### src/rtl/dual_port_ram_sc.sv
// Single-clock true dual-port RAM with 1- or 2-stage registered reads, fixed collision policy,
// a post-reset zeroing sweep, and a registered collision flag.
// Latency: READ_LATENCY cycles from request to douta/doutb; no backpressure, one access per port per cycle.
module dual_port_ram_sc #(
    parameter int DATA_WIDTH     = 8,
    parameter int ADDR_WIDTH     = 4,
    parameter int READ_LATENCY   = 1,
    parameter int WR_PRIORITY    = 0,
    parameter int RDW_MODE       = 0,
    parameter int CLEAR_ON_RESET = 1
) (
    input  logic                  clk,
    input  logic                  rst,
    input  logic                  ena,
    input  logic                  wea,
    input  logic [ADDR_WIDTH-1:0] addra,
    input  logic [DATA_WIDTH-1:0] dina,
    output logic [DATA_WIDTH-1:0] douta,
    output logic                  valida,
    input  logic                  enb,
    input  logic                  web,
    input  logic [ADDR_WIDTH-1:0] addrb,
    input  logic [DATA_WIDTH-1:0] dinb,
    output logic [DATA_WIDTH-1:0] doutb,
    output logic                  validb,
    output logic                  collision,
    output logic                  init_done
);

    localparam int DEPTH      = 1 << ADDR_WIDTH;
    localparam bit L_PRI_B    = (WR_PRIORITY != 0);
    localparam bit L_RDW_NEW  = (RDW_MODE != 0);
    localparam bit L_CLEAR    = (CLEAR_ON_RESET != 0);

    typedef enum logic {
        ST_CLEAR,
        ST_RUN
    } state_t;

    state_t                r_state;
    state_t                w_state_nxt;
    logic [ADDR_WIDTH-1:0] r_clr_ptr;
    logic [ADDR_WIDTH-1:0] w_clr_ptr_nxt;
    logic                  w_clr_we;
    logic                  r_init_done;

    logic [DATA_WIDTH-1:0] r_mem [DEPTH];

    logic                  w_run;
    logic                  w_same;
    logic                  w_wr_a;
    logic                  w_wr_b;
    logic                  w_rd_a;
    logic                  w_rd_b;
    logic                  w_keep_a;
    logic                  w_keep_b;
    logic [DATA_WIDTH-1:0] w_rdat_a;
    logic [DATA_WIDTH-1:0] w_rdat_b;

    logic                  r_a1_vld;
    logic                  r_b1_vld;
    logic [DATA_WIDTH-1:0] r_a1_dat;
    logic [DATA_WIDTH-1:0] r_b1_dat;
    logic                  r_collision;

    always_ff @(posedge clk) begin
        if (rst) begin
            r_state     <= L_CLEAR ? ST_CLEAR : ST_RUN;
            r_clr_ptr   <= '0;
            r_init_done <= 1'b0;
        end else begin
            r_state     <= w_state_nxt;
            r_clr_ptr   <= w_clr_ptr_nxt;
            r_init_done <= (w_state_nxt == ST_RUN);
        end
    end

    always_comb begin
        w_state_nxt   = r_state;
        w_clr_ptr_nxt = r_clr_ptr;
        w_clr_we      = 1'b0;
        case (r_state)
            ST_CLEAR: begin
                w_clr_we = 1'b1;
                if (r_clr_ptr == '1) begin
                    w_state_nxt = ST_RUN;
                end else begin
                    w_clr_ptr_nxt = r_clr_ptr + ADDR_WIDTH'(1);
                end
            end
            ST_RUN: begin
                w_state_nxt = ST_RUN;
            end
            default: begin
                w_state_nxt = ST_CLEAR;
            end
        endcase
    end

    // Ports stay closed until init_done rises, including the first cycle after reset without a sweep.
    assign w_run  = (r_state == ST_RUN) && r_init_done;
    assign w_same = (addra == addrb);
    assign w_wr_a = w_run && ena && wea;
    assign w_wr_b = w_run && enb && web;
    assign w_rd_a = w_run && ena && !wea;
    assign w_rd_b = w_run && enb && !web;

    assign w_keep_a = w_wr_a && !(w_wr_b && w_same && L_PRI_B);
    assign w_keep_b = w_wr_b && !(w_wr_a && w_same && !L_PRI_B);

    always_ff @(posedge clk) begin
        if (!rst) begin
            if (w_clr_we) begin
                r_mem[r_clr_ptr] <= '0;
            end
            if (w_keep_a) begin
                r_mem[addra] <= dina;
            end
            if (w_keep_b) begin
                r_mem[addrb] <= dinb;
            end
        end
    end

    assign w_rdat_a = (L_RDW_NEW && w_wr_b && w_same) ? dinb : r_mem[addra];
    assign w_rdat_b = (L_RDW_NEW && w_wr_a && w_same) ? dina : r_mem[addrb];

    always_ff @(posedge clk) begin
        if (rst) begin
            r_a1_vld    <= 1'b0;
            r_b1_vld    <= 1'b0;
            r_a1_dat    <= '0;
            r_b1_dat    <= '0;
            r_collision <= 1'b0;
        end else begin
            r_a1_vld    <= w_rd_a;
            r_b1_vld    <= w_rd_b;
            r_collision <= ena && enb && w_run && w_same && (wea || web);
            if (w_rd_a) begin
                r_a1_dat <= w_rdat_a;
            end
            if (w_rd_b) begin
                r_b1_dat <= w_rdat_b;
            end
        end
    end

    generate
        if (READ_LATENCY == 1) begin : g_lat1
            assign douta  = r_a1_dat;
            assign doutb  = r_b1_dat;
            assign valida = r_a1_vld;
            assign validb = r_b1_vld;
        end else if (READ_LATENCY == 2) begin : g_lat2
            logic                  r_a2_vld;
            logic                  r_b2_vld;
            logic [DATA_WIDTH-1:0] r_a2_dat;
            logic [DATA_WIDTH-1:0] r_b2_dat;

            always_ff @(posedge clk) begin
                if (rst) begin
                    r_a2_vld <= 1'b0;
                    r_b2_vld <= 1'b0;
                    r_a2_dat <= '0;
                    r_b2_dat <= '0;
                end else begin
                    r_a2_vld <= r_a1_vld;
                    r_b2_vld <= r_b1_vld;
                    if (r_a1_vld) begin
                        r_a2_dat <= r_a1_dat;
                    end
                    if (r_b1_vld) begin
                        r_b2_dat <= r_b1_dat;
                    end
                end
            end

            assign douta  = r_a2_dat;
            assign doutb  = r_b2_dat;
            assign valida = r_a2_vld;
            assign validb = r_b2_vld;
        end else begin : g_bad_lat
            $fatal(1, "dual_port_ram_sc: READ_LATENCY must be 1 or 2");
        end
    endgenerate

    assign collision = r_collision;
    assign init_done = r_init_done;

endmodule
### config.mk
export PLATFORM = ihp-sg13g2
export DESIGN_NAME = dual_port_ram_sc
export DESIGN_NICKNAME = d
export VERILOG_FILES = /design/src/rtl/dual_port_ram_sc.sv
export SDC_FILE = /design/constraint.sdc
export NUM_CORES = 1
export LEC_CHECK = 0
export ABC_CLOCK_PERIOD_IN_PS = 2300
export BUFFER_PORTS_ARGS = -buffer_cell sg13g2_buf_2
export CAP_MARGIN = 20
export CORE_ASPECT_RATIO = 0.5
export CORE_MARGIN = 18
export CORE_UTILIZATION = 63
export DETAILED_ROUTE_END_ITERATION = 6
export HOLD_SLACK_MARGIN = 0.15
export MAX_ROUTING_LAYER = Metal4
export PLACE_DENSITY_LB_ADDON = 0.2
export SLEW_MARGIN = 30
export SYNTH_ARGS = -nofsm -noshare
export SYNTH_HDL_FRONTEND = slang
export SYNTH_SLANG_ARGS = --single-unit
### constraint.sdc
create_clock -name clk -period 2.3 [get_ports clk]
set_clock_uncertainty 0.2 [all_clocks]
set_input_delay 0.575 -clock clk [delete_from_list [all_inputs] [get_ports clk]]
set_output_delay 0.575 -clock clk [all_outputs]
set_load 0.02 [all_outputs]
==> results of run 1 <==
-- state kept, by name, indices dropped and copies added, names as in the netlist --
signal / count
r_clr_ptr: 4
collision: 1
validb: 1
r_mem: 128
douta: 8
init_done: 1
doutb: 8
valida: 1
-- power by group --
part | total, mW | switching, mW | internal, mW
Clock | 3.07 | 0.997 | 2.07
Combinational | 0.476 | 0.276 | 0.200
Sequential | 3.61 | 0.00963 | 3.60
Total | 7.15 | 1.28 | 5.87
-- layer usage --
| metal | track usage [%] | share of wire [%] | routed length, um | up-vias |
|---|---|---|---|---|
| Metal5 | - | 0 | 0 | - |
| Metal4 | 2.05 | 11 | 5740 | 0 |
| Metal3 | 26.9 | 49 | 26100 | 794 |
| Metal2 | 33.3 | 40 | 21000 | 4582 |
| Metal1 | - | - | - | 4489 |
-- cell usage in the layout, fill, tap and decap left out, drive strengths merged, types with 14 or more instances in the layout --
| master | n |
|---|---|
| and2 | 24 |
| inv | 17 |
| nand2 | 89 |
| dlygate4sd3 | 14 |
| buf | 290 |
| a22oi | 65 |
| nor2 | 33 |
| mux4 | 64 |
| dfrbpq | 152 |
| o21ai | 216 |
| mux2 | 131 |
| a21oi | 32 |
| tiehi | 152 |
| nand3 | 26 |
-- cell families (layout without fill, tap and decap cells) --
logic type	after synthesis	count (layout)	synth area share, %
AO/OA/AOI/OAI	323	323	16.3
AND/OR/NAND/NOR	216	216	9.99
XOR/XNOR	4	4	0.306
multiplexers	195	195	25.4
buffers and inverters	150	321	8.81
flip-flops	152	152	39.2
other	1	152	0.0382
-- how the worst max path moves through the flow --
stage | endpoint | slack [ns] | cells after the start
floorplan | doutb[4] | 0.49 | 8
global placement | r_mem[3][2] | -0.02 | 9
detailed placement | r_mem[3][5] | -0.03 | 9
CTS | r_mem[11][6] | 0.27 | 10
global route | r_mem[11][6] | 0.17 | 10
finish | r_mem[11][1] | 0.20 | 10
-- critical path: stages --
cell and delay [ns]:
dlygate4sd3_1 0.34, buf_2 0.08, inv_1 0.05, nor2_1 0.07, o21ai_1 0.09, buf_1 0.16
nor3_2 0.17, and2_1 0.14, buf_1 0.25, mux2_1 0.22
-- through the flow --
step / TNS [ns] / hold WS, ns
after CTS: 0 / 0.163
after floorplan: 0 / 0.143
final: 0 / 0.160
after global placement: -0.100 / 0.0917
after detailed placement: -0.312 / 0.0989
after global routing: 0 / 0.180
-- final cells by class --
| type | instances | area (um2) | share of cell area, % |
|---|---|---|---|
| multi-input combinational | 738 | 9870 | 44.1 |
| sequential | 152 | 7450 | 33.3 |
| timing repair buffer | 255 | 2350 | 10.5 |
| clock buffer | 49 | 1500 | 6.72 |
| tie | 152 | 1100 | 4.93 |
| inverter | 9 | 50.8 | 0.227 |
| clock inverter | 8 | 43.5 | 0.195 |
-- repair_timing --
item / CTS / global route
hold buffers: 14 / 0
gates resized for setup: 0 / 0
hold endpoints to repair: 14 / 0
==> out/metrics.csv, run 1 <==
stage,metric,value,unit
yosys,Post-synth top cells,"o21ai_1 (216), dfrbpq_1 (152), mux2_1 (130)",
place,DP Area,20600,um2
timing,Final period util,91.3,%
floorplanning,FP Rows,32,
hold_path,critical hold path startpoint,doutb[3],
place,port buffer count,49,
yosys,sequential area share after synthesis,39.2,%
critical_path,startpoint types,primary input,
critical_path,Crit Path Max Fanout,6,
place,hpwl dp,38400,um
timing,final worst setup slack,0.200,ns
critical_path,Crit. End Element,register,
clocking,Post-CTS Setup Bufs,0,
floorplanning,die area,44700,um2
finish,layout cell share with drive strength beyond 1,13.1,%
yosys,share of the synthesized area in the top cell type,39.2,%
drt,final WL,52800,um
status,failing checks,max-fanout violations,
drt,DR DRC count,0,
clocking,H-tree depth,5,
clocking,clk slew on worst S/H paths,0.03,ns
clocking,CTS sink count,152,
power,Design Power,7.15,mW
yosys,largest cells by area after synthesis,"dfrbpq_1 (39%), mux4_1 (13%), mux2_1 (12%)",
yosys,Syn Inst Count,1041,
timing,RSZ-0062 raised after global routing,no,
floorplanning,IO Pins,50,
drt,Final ANT Viol Nets,0,
global_routing,Overall Global Routing Usage,21.3,%
global_routing,number of global-route vias before repair,9729,
floorplanning,initial core utilization,64.0,%
power,Lkg Pwr,619,nW
clocking,Skew-Pair Late Insertion Delay,0.37,ns
finish,number of diodes,0,
yosys,Yosys Warn Count,1,
finish,"Core Util, Final",75.4,%
timing,worst-margin pin slew,0.535,ns
place,placed cells,1292,
floorplanning,tap cells,0,
drt,routed vias/inst,7.24,
critical_path,Arrival @ worst endpoint,2.15,ns
power,PD cells,320,nW/um2
critical_path,WS Path Type,in -> reg,
yosys,ys flop type,dfrbpq_1,
finish,fin area,22400,um2
finish,Layout fillers,1203,
timing,Max Slew Vio Count,0,
hold_path,Hold Crit Class,reg -> reg,
hold_path,hold endpoint,doutb[3],
timing,final setup vio count,0,
finish,Non-Filler Instances,1363,
clocking,CTS tree,done,
yosys,Yosys reg bits,152,
floorplanning,Core ar.,29700,um2
global_routing,pin count of the biggest net entering global routing,17,
critical_path,Worst Setup SP,web,
yosys,Unique masters post-synth,35,
run,Max Cap Viol,0,
floorplanning,Die Height,159,um
clocking,CTS Root Cell,buf_8,
yosys,most common cell in the netlist,o21ai_1,
global_routing,global-route wire length before repair,77500,um
power,Worst VDD drop,14300,uV
timing,Max Clock Freq,0.476,GHz
global_routing,total gr overflow,0,
yosys,Mapped Area,19000,um2
yosys,Avg Inst Size Synth,18.3,um2
critical_path,RR Startpoint,init_done,
critical_path,Crit path required time,2.35,ns
floorplanning,chip width,282,um
place,pre-CTS WS,-0.0316,ns
hold_path,WHS Path Cells,2,
finish,P&R area growth vs syn,17.7,%
clocking,total CTS buffers,49,
yosys,post-synth top area cell,dfrbpq_1,
critical_path,worst reg2reg setup slack,0.29,ns
drt,via count,9865,
status,status,"finished, violations left",
critical_path,cell depth of the worst flop-to-flop path,8,
timing,max-fanout violation count,1,
finish,Final Net Count,1387,
critical_path,r2r endpoint,r_mem[3][3],
place,Final GP Congestion,0.694,
timing,min Tclk post-route,2.10,ns
clocking,deepest clock path buffer count,3,
timing,final hold vios,0,
timing,Slew headroom,78.7,%
drt,wire per inst,38.7,um
drt,iteration count of the initial detailed-routing pass,5,
drt,initial drt markers,1187,
global_routing,initial antenna violation count,0,
Power figures use the tool's default switching activity.
==> run 2: changes to the inputs <==
--- a/config.mk
+++ b/config.mk
@@ -11,10 +11,12 @@
 export CORE_ASPECT_RATIO = 0.5
 export CORE_MARGIN = 18
 export CORE_UTILIZATION = 63
+export CTS_CLUSTER_SIZE = 4
 export DETAILED_ROUTE_END_ITERATION = 6
 export HOLD_SLACK_MARGIN = 0.15
 export MAX_ROUTING_LAYER = Metal4
 export PLACE_DENSITY_LB_ADDON = 0.2
+export REMOVE_ABC_BUFFERS = 1
 export SLEW_MARGIN = 30
 export SYNTH_ARGS = -nofsm -noshare
 export SYNTH_HDL_FRONTEND = slang
==> out/metrics.csv, run 2 (same netlist as run 1, synthesis figures left out) <==
stage,metric,value,unit,change
critical_path,cell depth of the worst flop-to-flop path,8,,unchanged
power,PD cells,320,nW/um2,about the same
drt,initial drt markers,1104,,-7.0%
drt,iteration count of the initial detailed-routing pass,5,,unchanged
critical_path,worst reg2reg setup slack,0.40,ns,+0.11 ns
status,status,"finished, violations left",,
critical_path,CP max-delay cell,nand2_1,,
critical_path,Crit path required time,2.35,ns,about the same
critical_path,startpoint types,primary input,,
critical_path,WS Path Type,in -> reg,,
run,Max Cap Viol,0,,unchanged
critical_path,Arrival @ worst endpoint,2.11,ns,-0.04 ns
global_routing,global-route wire length before repair,74700,um,-3.7%
power,Lkg Pwr,618,nW,-0.13%
hold_path,hold endpoint,doutb[6],,
clocking,CTS Root Cell,buf_8,,
finish,fin area,22300,um2,about the same
timing,final hold vios,0,,unchanged
global_routing,gr busiest metal,Metal2,,
clocking,post-CTS sizing,0,,unchanged
critical_path,Worst Setup SP,web,,
timing,final setup vio count,0,,unchanged
status,failing checks,max-fanout violations,,
floorplanning,chip width,282,um,unchanged
clocking,Skew-Pair Late Insertion Delay,0.37,ns,about the same
floorplanning,Core ar.,29700,um2,unchanged
floorplanning,FP Rows,32,,unchanged
floorplanning,IO Pins,50,,unchanged
critical_path,Critical Path Most Common Cell,buf_2,,
finish,P&R area growth vs syn,17.6,%,about the same
global_routing,global routing usage on Metal2,33.1,%,-0.25 points
place,DP Area,20500,um2,-0.25%
finish,max reg flops,128,,unchanged
floorplanning,die area,44700,um2,unchanged
timing,worst-margin pin slew,0.476,ns,-0.0591 ns
global_routing,Metal4 usage,0.794,%,-1.3 points
timing,Max Slew Vio Count,0,,unchanged
timing,final worst setup slack,0.239,ns,+0.0392 ns
finish,"Core Util, Final",75.3,%,about the same
finish,Top reg by flops,r_mem,,
drt,Final ANT Viol Nets,0,,unchanged
finish,number of diodes,0,,unchanged
timing,Final period util,89.6,%,-1.7 points
hold_path,Hold Crit Class,reg -> reg,,
finish,"commonest non-fill, non-tap cells in the layout","o21ai_1 (216), dfrbpq_1 (152), tiehi (152), mux2_1 (130), buf_1 (130)",,
critical_path,RR Startpoint,init_done,,
finish,Final Net Count,1370,,-1.2%
critical_path,Crit path max-delay family,buffers and inverters,,
global_routing,GR Util Metal3,26.0,%,-0.90 points
timing,RSZ-0062 raised after global routing,no,,
drt,wire per inst,38.0,um,-1.9%
drt,final WL,51100,um,-3.2%
global_routing,pin count of the biggest net entering global routing,17,,unchanged
clocking,H-tree depth,5,,unchanged
place,pre-CTS WS,0.0295,ns,+0.0611 ns
drt,WL Metal2,22000,um,+5.0%
finish,"commonest non-fill, non-tap cell in the layout",o21ai_1,,
critical_path,CP Cell Sequence,"dlygate4sd3_1, buf_2, inv_1, nor2_1, o21ai_1, buf_2, nor2b_1, nand2_1, mux2_1",,
critical_path,Worst path max stage delay,0.36,ns,+0.02 ns
clocking,deepest clock path buffer count,3,,unchanged
drt,routed vias/inst,7.23,,about the same
timing,max-fanout violation count,1,,unchanged
critical_path,CP bufs+invs,4,,-1
critical_path,Crit. End Element,register,,
drt,Detail Route Metal3 WL,25300,um,-2.9%
clocking,clk slew on worst S/H paths,0.03,ns,about the same
global_routing,number of global-route vias before repair,9350,,-3.9%
timing,Slew headroom,81.0,%,+2.4 points
global_routing,initial antenna violation count,0,,unchanged
clocking,CTS sink count,152,,unchanged
global_routing,Overall Global Routing Usage,20.5,%,-0.81 points
place,Final GP Congestion,0.745,,+7.3%
floorplanning,initial core utilization,64.0,%,unchanged
critical_path,Crit Path Max Fanout,8,,+2
drt,DR DRC count,0,,unchanged
drt,via count,9733,,-1.3%
global_routing,total gr overflow,0,,unchanged
place,port buffer count,49,,unchanged
timing,min Tclk post-route,2.06,ns,-0.0392 ns
timing,Max Clock Freq,0.485,GHz,+1.9%
finish,layout cell share with drive strength beyond 1,12.4,%,-0.65 points
power,Worst VDD drop,5330,uV,-63%
floorplanning,Die Height,159,um,unchanged
clocking,total CTS buffers,49,,unchanged
hold_path,WHS Path Cells,2,,unchanged
hold_path,critical hold path startpoint,doutb[6],,
critical_path,r2r endpoint,r_mem[4][5],,
clocking,CTS tree,done,,
drt,routed wl Metal4,3780,um,-34%
floorplanning,tap cells,0,,unchanged
place,hpwl dp,37900,um,-1.4%
run 2: cell count changes in the layout (fill, tap and decap cells not counted):
cell           delta
buf_8            +10
buf_2            -14
dlygate4sd3_1     +2
buf_1             -8
buf_4             -7
run 2: cell type report:
class	count	area (um2)
Multi-Input combinational cell	738	9870
Tie cell	152	1100
Sequential cell	152	7450
Inverter	9	50.8
Fill cell	1227	7320
Clock buffer	49	1500
Clock inverter	8	43.5
Timing Repair Buffer	238	2330
run 2: worst min-delay path: stages, from the launching register on:
cell	delay, ns
dfrbpq_1	0.18
o21ai_1	0.11
nor2_1	0.04
run 2: worst max-delay path by stage:
stage          slack (ns)      endpoint  depth (start not counted)
2_1_floorplan       -0.59   r_mem[1][0]                          6
3_3_place_gp          0.1      doutb[7]                          8
3_5_place_dp         0.03      doutb[7]                          8
4_1_cts              0.30  r_mem[10][1]                          9
5_1_grt              0.17  r_mem[10][1]                          9
6_report             0.24  r_mem[10][1]                          9
run 2: per-layer routing:
metal,share of wire (%),vias to the layer above
Metal2,43,4599
Metal5,0,-
Metal1,-,4470
Metal4,7.4,0
Metal3,50,664
run 2: power by group:
part           internal [mW]  switching, mW  total (mW)
combinational          0.199          0.279       0.479
clock                   2.07          0.994        3.07
sequential              3.60        0.00950        3.61
total                   5.87           1.28        7.15
run 2: repair_timing:
item | in CTS | in global routing
setup buffers | 0 | 0
hold buffers | 16 | 0
endpoints found under the hold margin | 14 | 0
run 2: per-stage QoR:
| stage | std cells | setup TNS [ns] | total power, mW | hold slack, ns |
|---|---|---|---|---|
| 2_1_floorplan | 1051 | -41.71 | 3.85 | 0.142 |
| 3_3_place_gp | 1273 | 0 | 4.08 | 0.0968 |
| 3_5_place_dp | 1273 | 0 | 4.09 | 0.101 |
| 4_1_cts | 1346 | 0 | 7.11 | 0.155 |
| 5_1_grt | 1346 | 0 | 7.30 | 0.171 |
| 6_report | 1346 | 0 | 7.15 | 0.165 |
==> run 3: changes to the inputs <==
--- a/config.mk
+++ b/config.mk
@@ -5,18 +5,18 @@
 export SDC_FILE = /design/constraint.sdc
 export NUM_CORES = 1
 export LEC_CHECK = 0
+export ABC_AREA = 1
 export ABC_CLOCK_PERIOD_IN_PS = 2300
 export BUFFER_PORTS_ARGS = -buffer_cell sg13g2_buf_2
 export CAP_MARGIN = 20
 export CORE_ASPECT_RATIO = 0.5
 export CORE_MARGIN = 18
-export CORE_UTILIZATION = 63
+export CORE_UTILIZATION = 62
 export CTS_CLUSTER_SIZE = 4
 export DETAILED_ROUTE_END_ITERATION = 6
 export HOLD_SLACK_MARGIN = 0.15
 export MAX_ROUTING_LAYER = Metal4
 export PLACE_DENSITY_LB_ADDON = 0.2
-export REMOVE_ABC_BUFFERS = 1
 export SLEW_MARGIN = 30
 export SYNTH_ARGS = -nofsm -noshare
 export SYNTH_HDL_FRONTEND = slang
==> out/metrics.csv, run 3 <==
stage,metric,value,unit,change
place,port buffer count,49,,unchanged
power,PD cells,335,nW/um2,+4.7%
floorplanning,initial core utilization,63.1,%,-0.94 points
critical_path,Arrival @ worst endpoint,2.33,ns,+0.22 ns
timing,Max Clock Freq,0.442,GHz,-8.9%
finish,Top reg by flops,r_mem,,
floorplanning,FP Rows,32,,unchanged
yosys,sequential area share after synthesis,39.8,%,+0.59 points
power,Worst VDD drop,8400,uV,+58%
drt,WL Metal2,23200,um,+5.5%
finish,layout cell share with drive strength beyond 1,10.9,%,-1.5 points
floorplanning,Core ar.,29700,um2,unchanged
critical_path,Crit path required time,2.36,ns,about the same
drt,initial drt markers,1823,,+65%
timing,final setup vio count,0,,unchanged
global_routing,global-route wire length before repair,86600,um,+16%
critical_path,Crit path max-delay family,simple AND/OR/NAND/NOR gates,,
critical_path,cell depth of the worst flop-to-flop path,12,,+4
clocking,CTS sink count,152,,unchanged
critical_path,Crit. End Element,register,,
yosys,post-synth top area cell,dfrbpq_1,,
yosys,Syn Inst Count,1496,,+44%
yosys,share of the synthesized area in the top cell type,39.8,%,+0.59 points
floorplanning,chip width,282,um,about the same
finish,register area,7450,um2,unchanged
yosys,Unique masters post-synth,28,,-20%
status,failing checks,"design-rule violations, max-fanout violations",,
floorplanning,Die Height,159,um,about the same
floorplanning,die area,44800,um2,about the same
place,DP Area,20800,um2,+1.4%
finish,P&R area growth vs syn,25.7,%,
drt,routed vias/inst,6.62,,-8.4%
clocking,clk slew on worst S/H paths,0.03,ns,about the same
critical_path,Worst path max stage delay,0.36,ns,about the same
global_routing,Overall Global Routing Usage,23.4,%,+2.9 points
critical_path,CP Cell Sequence,"dlygate4sd3_1, buf_2, nor2b_2, nand2_2, buf_4, nand2_2, nand3_1, nor2_1, buf_2, nand2_1, nand2_1, nor2_1, nor2_1",,
finish,Layout fillers,1261,,+2.8%
drt,final WL,58700,um,+15%
global_routing,initial antenna violation count,0,,unchanged
timing,Slew headroom,81.2,%,+0.16 points
timing,final worst setup slack,0.0383,ns,-0.201 ns
place,placed cells,1778,,+40%
timing,Max Slew Vio Count,0,,unchanged
critical_path,CP max-delay cell,dlygate4sd3_1,,
finish,Final Net Count,1937,,+41%
global_routing,total gr overflow,0,,unchanged
yosys,largest cells by area after synthesis,"dfrbpq_1 (40%), nand2_1 (11%), nor2_1 (11%)",,
timing,final hold vios,0,,unchanged
critical_path,Crit Path Max Fanout,6,,-2
finish,fin area,23500,um2,+5.3%
finish,multi-input logic area,9800,um2,-0.77%
yosys,Post-synth top cells,"nand2_1 (279), nor2_1 (279), a21oi_1 (184)",,
critical_path,CP bufs+invs,4,,unchanged
timing,RSZ-0062 raised after global routing,yes,,
place,pre-CTS WS,0.0153,ns,-0.0142 ns
finish,number of diodes,0,,unchanged
finish,"Core Util, Final",79.3,%,+4.0 points
clocking,H-tree depth,5,,unchanged
clocking,CTS Root Cell,buf_8,,
hold_path,WHS Path Cells,2,,unchanged
floorplanning,IO Pins,50,,unchanged
status,status,"finished, violations left",,
drt,via count,12700,,+30%
yosys,Mapped Area,18700,um2,-1.5%
yosys,Avg Inst Size Synth,12.5,um2,-31%
clocking,CTS tree,done,,
drt,DR DRC count,5,,+5
critical_path,WS Path Type,in -> reg,,
drt,iteration count of the initial detailed-routing pass,7,,+2
clocking,deepest clock path buffer count,3,,unchanged
floorplanning,tap cells,0,,unchanged
yosys,Yosys Warn Count,1,,unchanged
power,Lkg Pwr,553,nW,-11%
yosys,ys flop type,dfrbpq_1,,
finish,max reg flops,128,,unchanged
global_routing,number of global-route vias before repair,11600,,+24%
hold_path,Hold Crit Class,reg -> reg,,
timing,max-fanout violation count,1,,unchanged
place,hpwl dp,43300,um,+14%
global_routing,pin count of the biggest net entering global routing,17,,unchanged
clocking,Skew-Pair Late Insertion Delay,0.39,ns,+0.02 ns
power,Design Power,7.89,mW,+10%
drt,routed wl Metal4,7400,um,+96%
timing,min Tclk post-route,2.26,ns,+0.201 ns
finish,Non-Filler Instances,1913,,+42%
run,Max Cap Viol,0,,unchanged
critical_path,startpoint types,primary input,,
critical_path,Stages on worst setup path,13,,+4
drt,wire per inst,30.7,um,-19%
place,Final GP Congestion,0.862,,+16%
finish,"commonest non-fill, non-tap cell in the layout",nor2_1,,
yosys,Yosys reg bits,152,,unchanged
clocking,total CTS buffers,49,,unchanged
finish,"commonest non-fill, non-tap cells in the layout","nor2_1 (279), nand2_1 (275), a21oi_1 (184), buf_1 (161)",,
timing,Final period util,98.3,%,+8.7 points
drt,Final ANT Viol Nets,0,,unchanged
drt,Detail Route Metal3 WL,28100,um,+11%
timing,worst-margin pin slew,0.472,ns,-0.00396 ns
critical_path,Critical Path Most Common Cell,nor2_1,,
## run 3: changes by cell type after synthesis, sizes merged, moves of 15 or more
cell,previous run,this run
nand3,26,88
mux4,64,0
buf,141,101
nor2,33,296
nand2,89,309
nand2b,6,21
inv,9,86
and2,24,5
o21ai,216,120
nor2b,5,27
a21oi,32,184
mux2,131,0
## run 3: cell type report
cell class                 instances  share of cell area, %
sequential                       152                   31.6
clock buffer                      49                   6.39
clock inverter                     8                  0.185
multi-input combinational       1156                   41.6
tie                              152                   4.69
inverter                          86                   2.06
timing repair buffer             310                   13.4
## run 3: timing repair
action / in CTS / in global routing
hold endpoints to repair: 58 / 0
hold buffers: 58 / 0
setup buffers: 0 / 20
endpoints found under the setup margin: 0 / 103
gates resized for setup: 0 / 11
## run 3: tightest hold or removal path, delay by kind of cell, from the launching register on
kind,cells,cell delay [ns]
flip-flops,1,0.17
AO/OA/AOI/OAI,2,0.13
## run 3: report_power, final
group	internal [mW]	switching (mW)
combinational	0.304	0.460
clock	2.07	0.988
sequential	3.87	0.185
## run 3: logic make-up (layout without fill, tap and decap cells)
group | count (synthesis) | after routing | synth area share, %
AO/OA/AOI/OAI | 375 | 375 | 18.9
buffers and inverters | 187 | 453 | 7.98
other | 1 | 152 | 0.0388
flip-flops | 152 | 152 | 39.8
AND/OR/NAND/NOR | 777 | 777 | 33.0
XOR/XNOR | 4 | 4 | 0.310
## run 3: path summary, 6_finish.rpt
path,startpoint,to,slack [ns]
min reg2reg,doutb[1],doutb[1],0.14
max reg2reg,init_done,r_mem[2][4],0.31
min,doutb[1],doutb[1],0.14
max,wea,r_mem[6][3],0.04
## run 3: stage by stage
step / hold slack [ns] / setup TNS [ns]
after CTS: 0.151 / 0
after global placement: 0.0997 / 0
after global routing: 0.152 / -0.0101
after floorplan: 0.0790 / 0
after detailed placement: 0.111 / 0
final: 0.144 / 0
## run 3: layer usage
metal	vias to the layer above	GRT usage (%)	part of all wire [%]
Metal4	0	0.949	13
Metal2	5701	38.7	40
Metal1	5737	-	-
Metal5	-	-	0
Metal3	1235	28.8	48
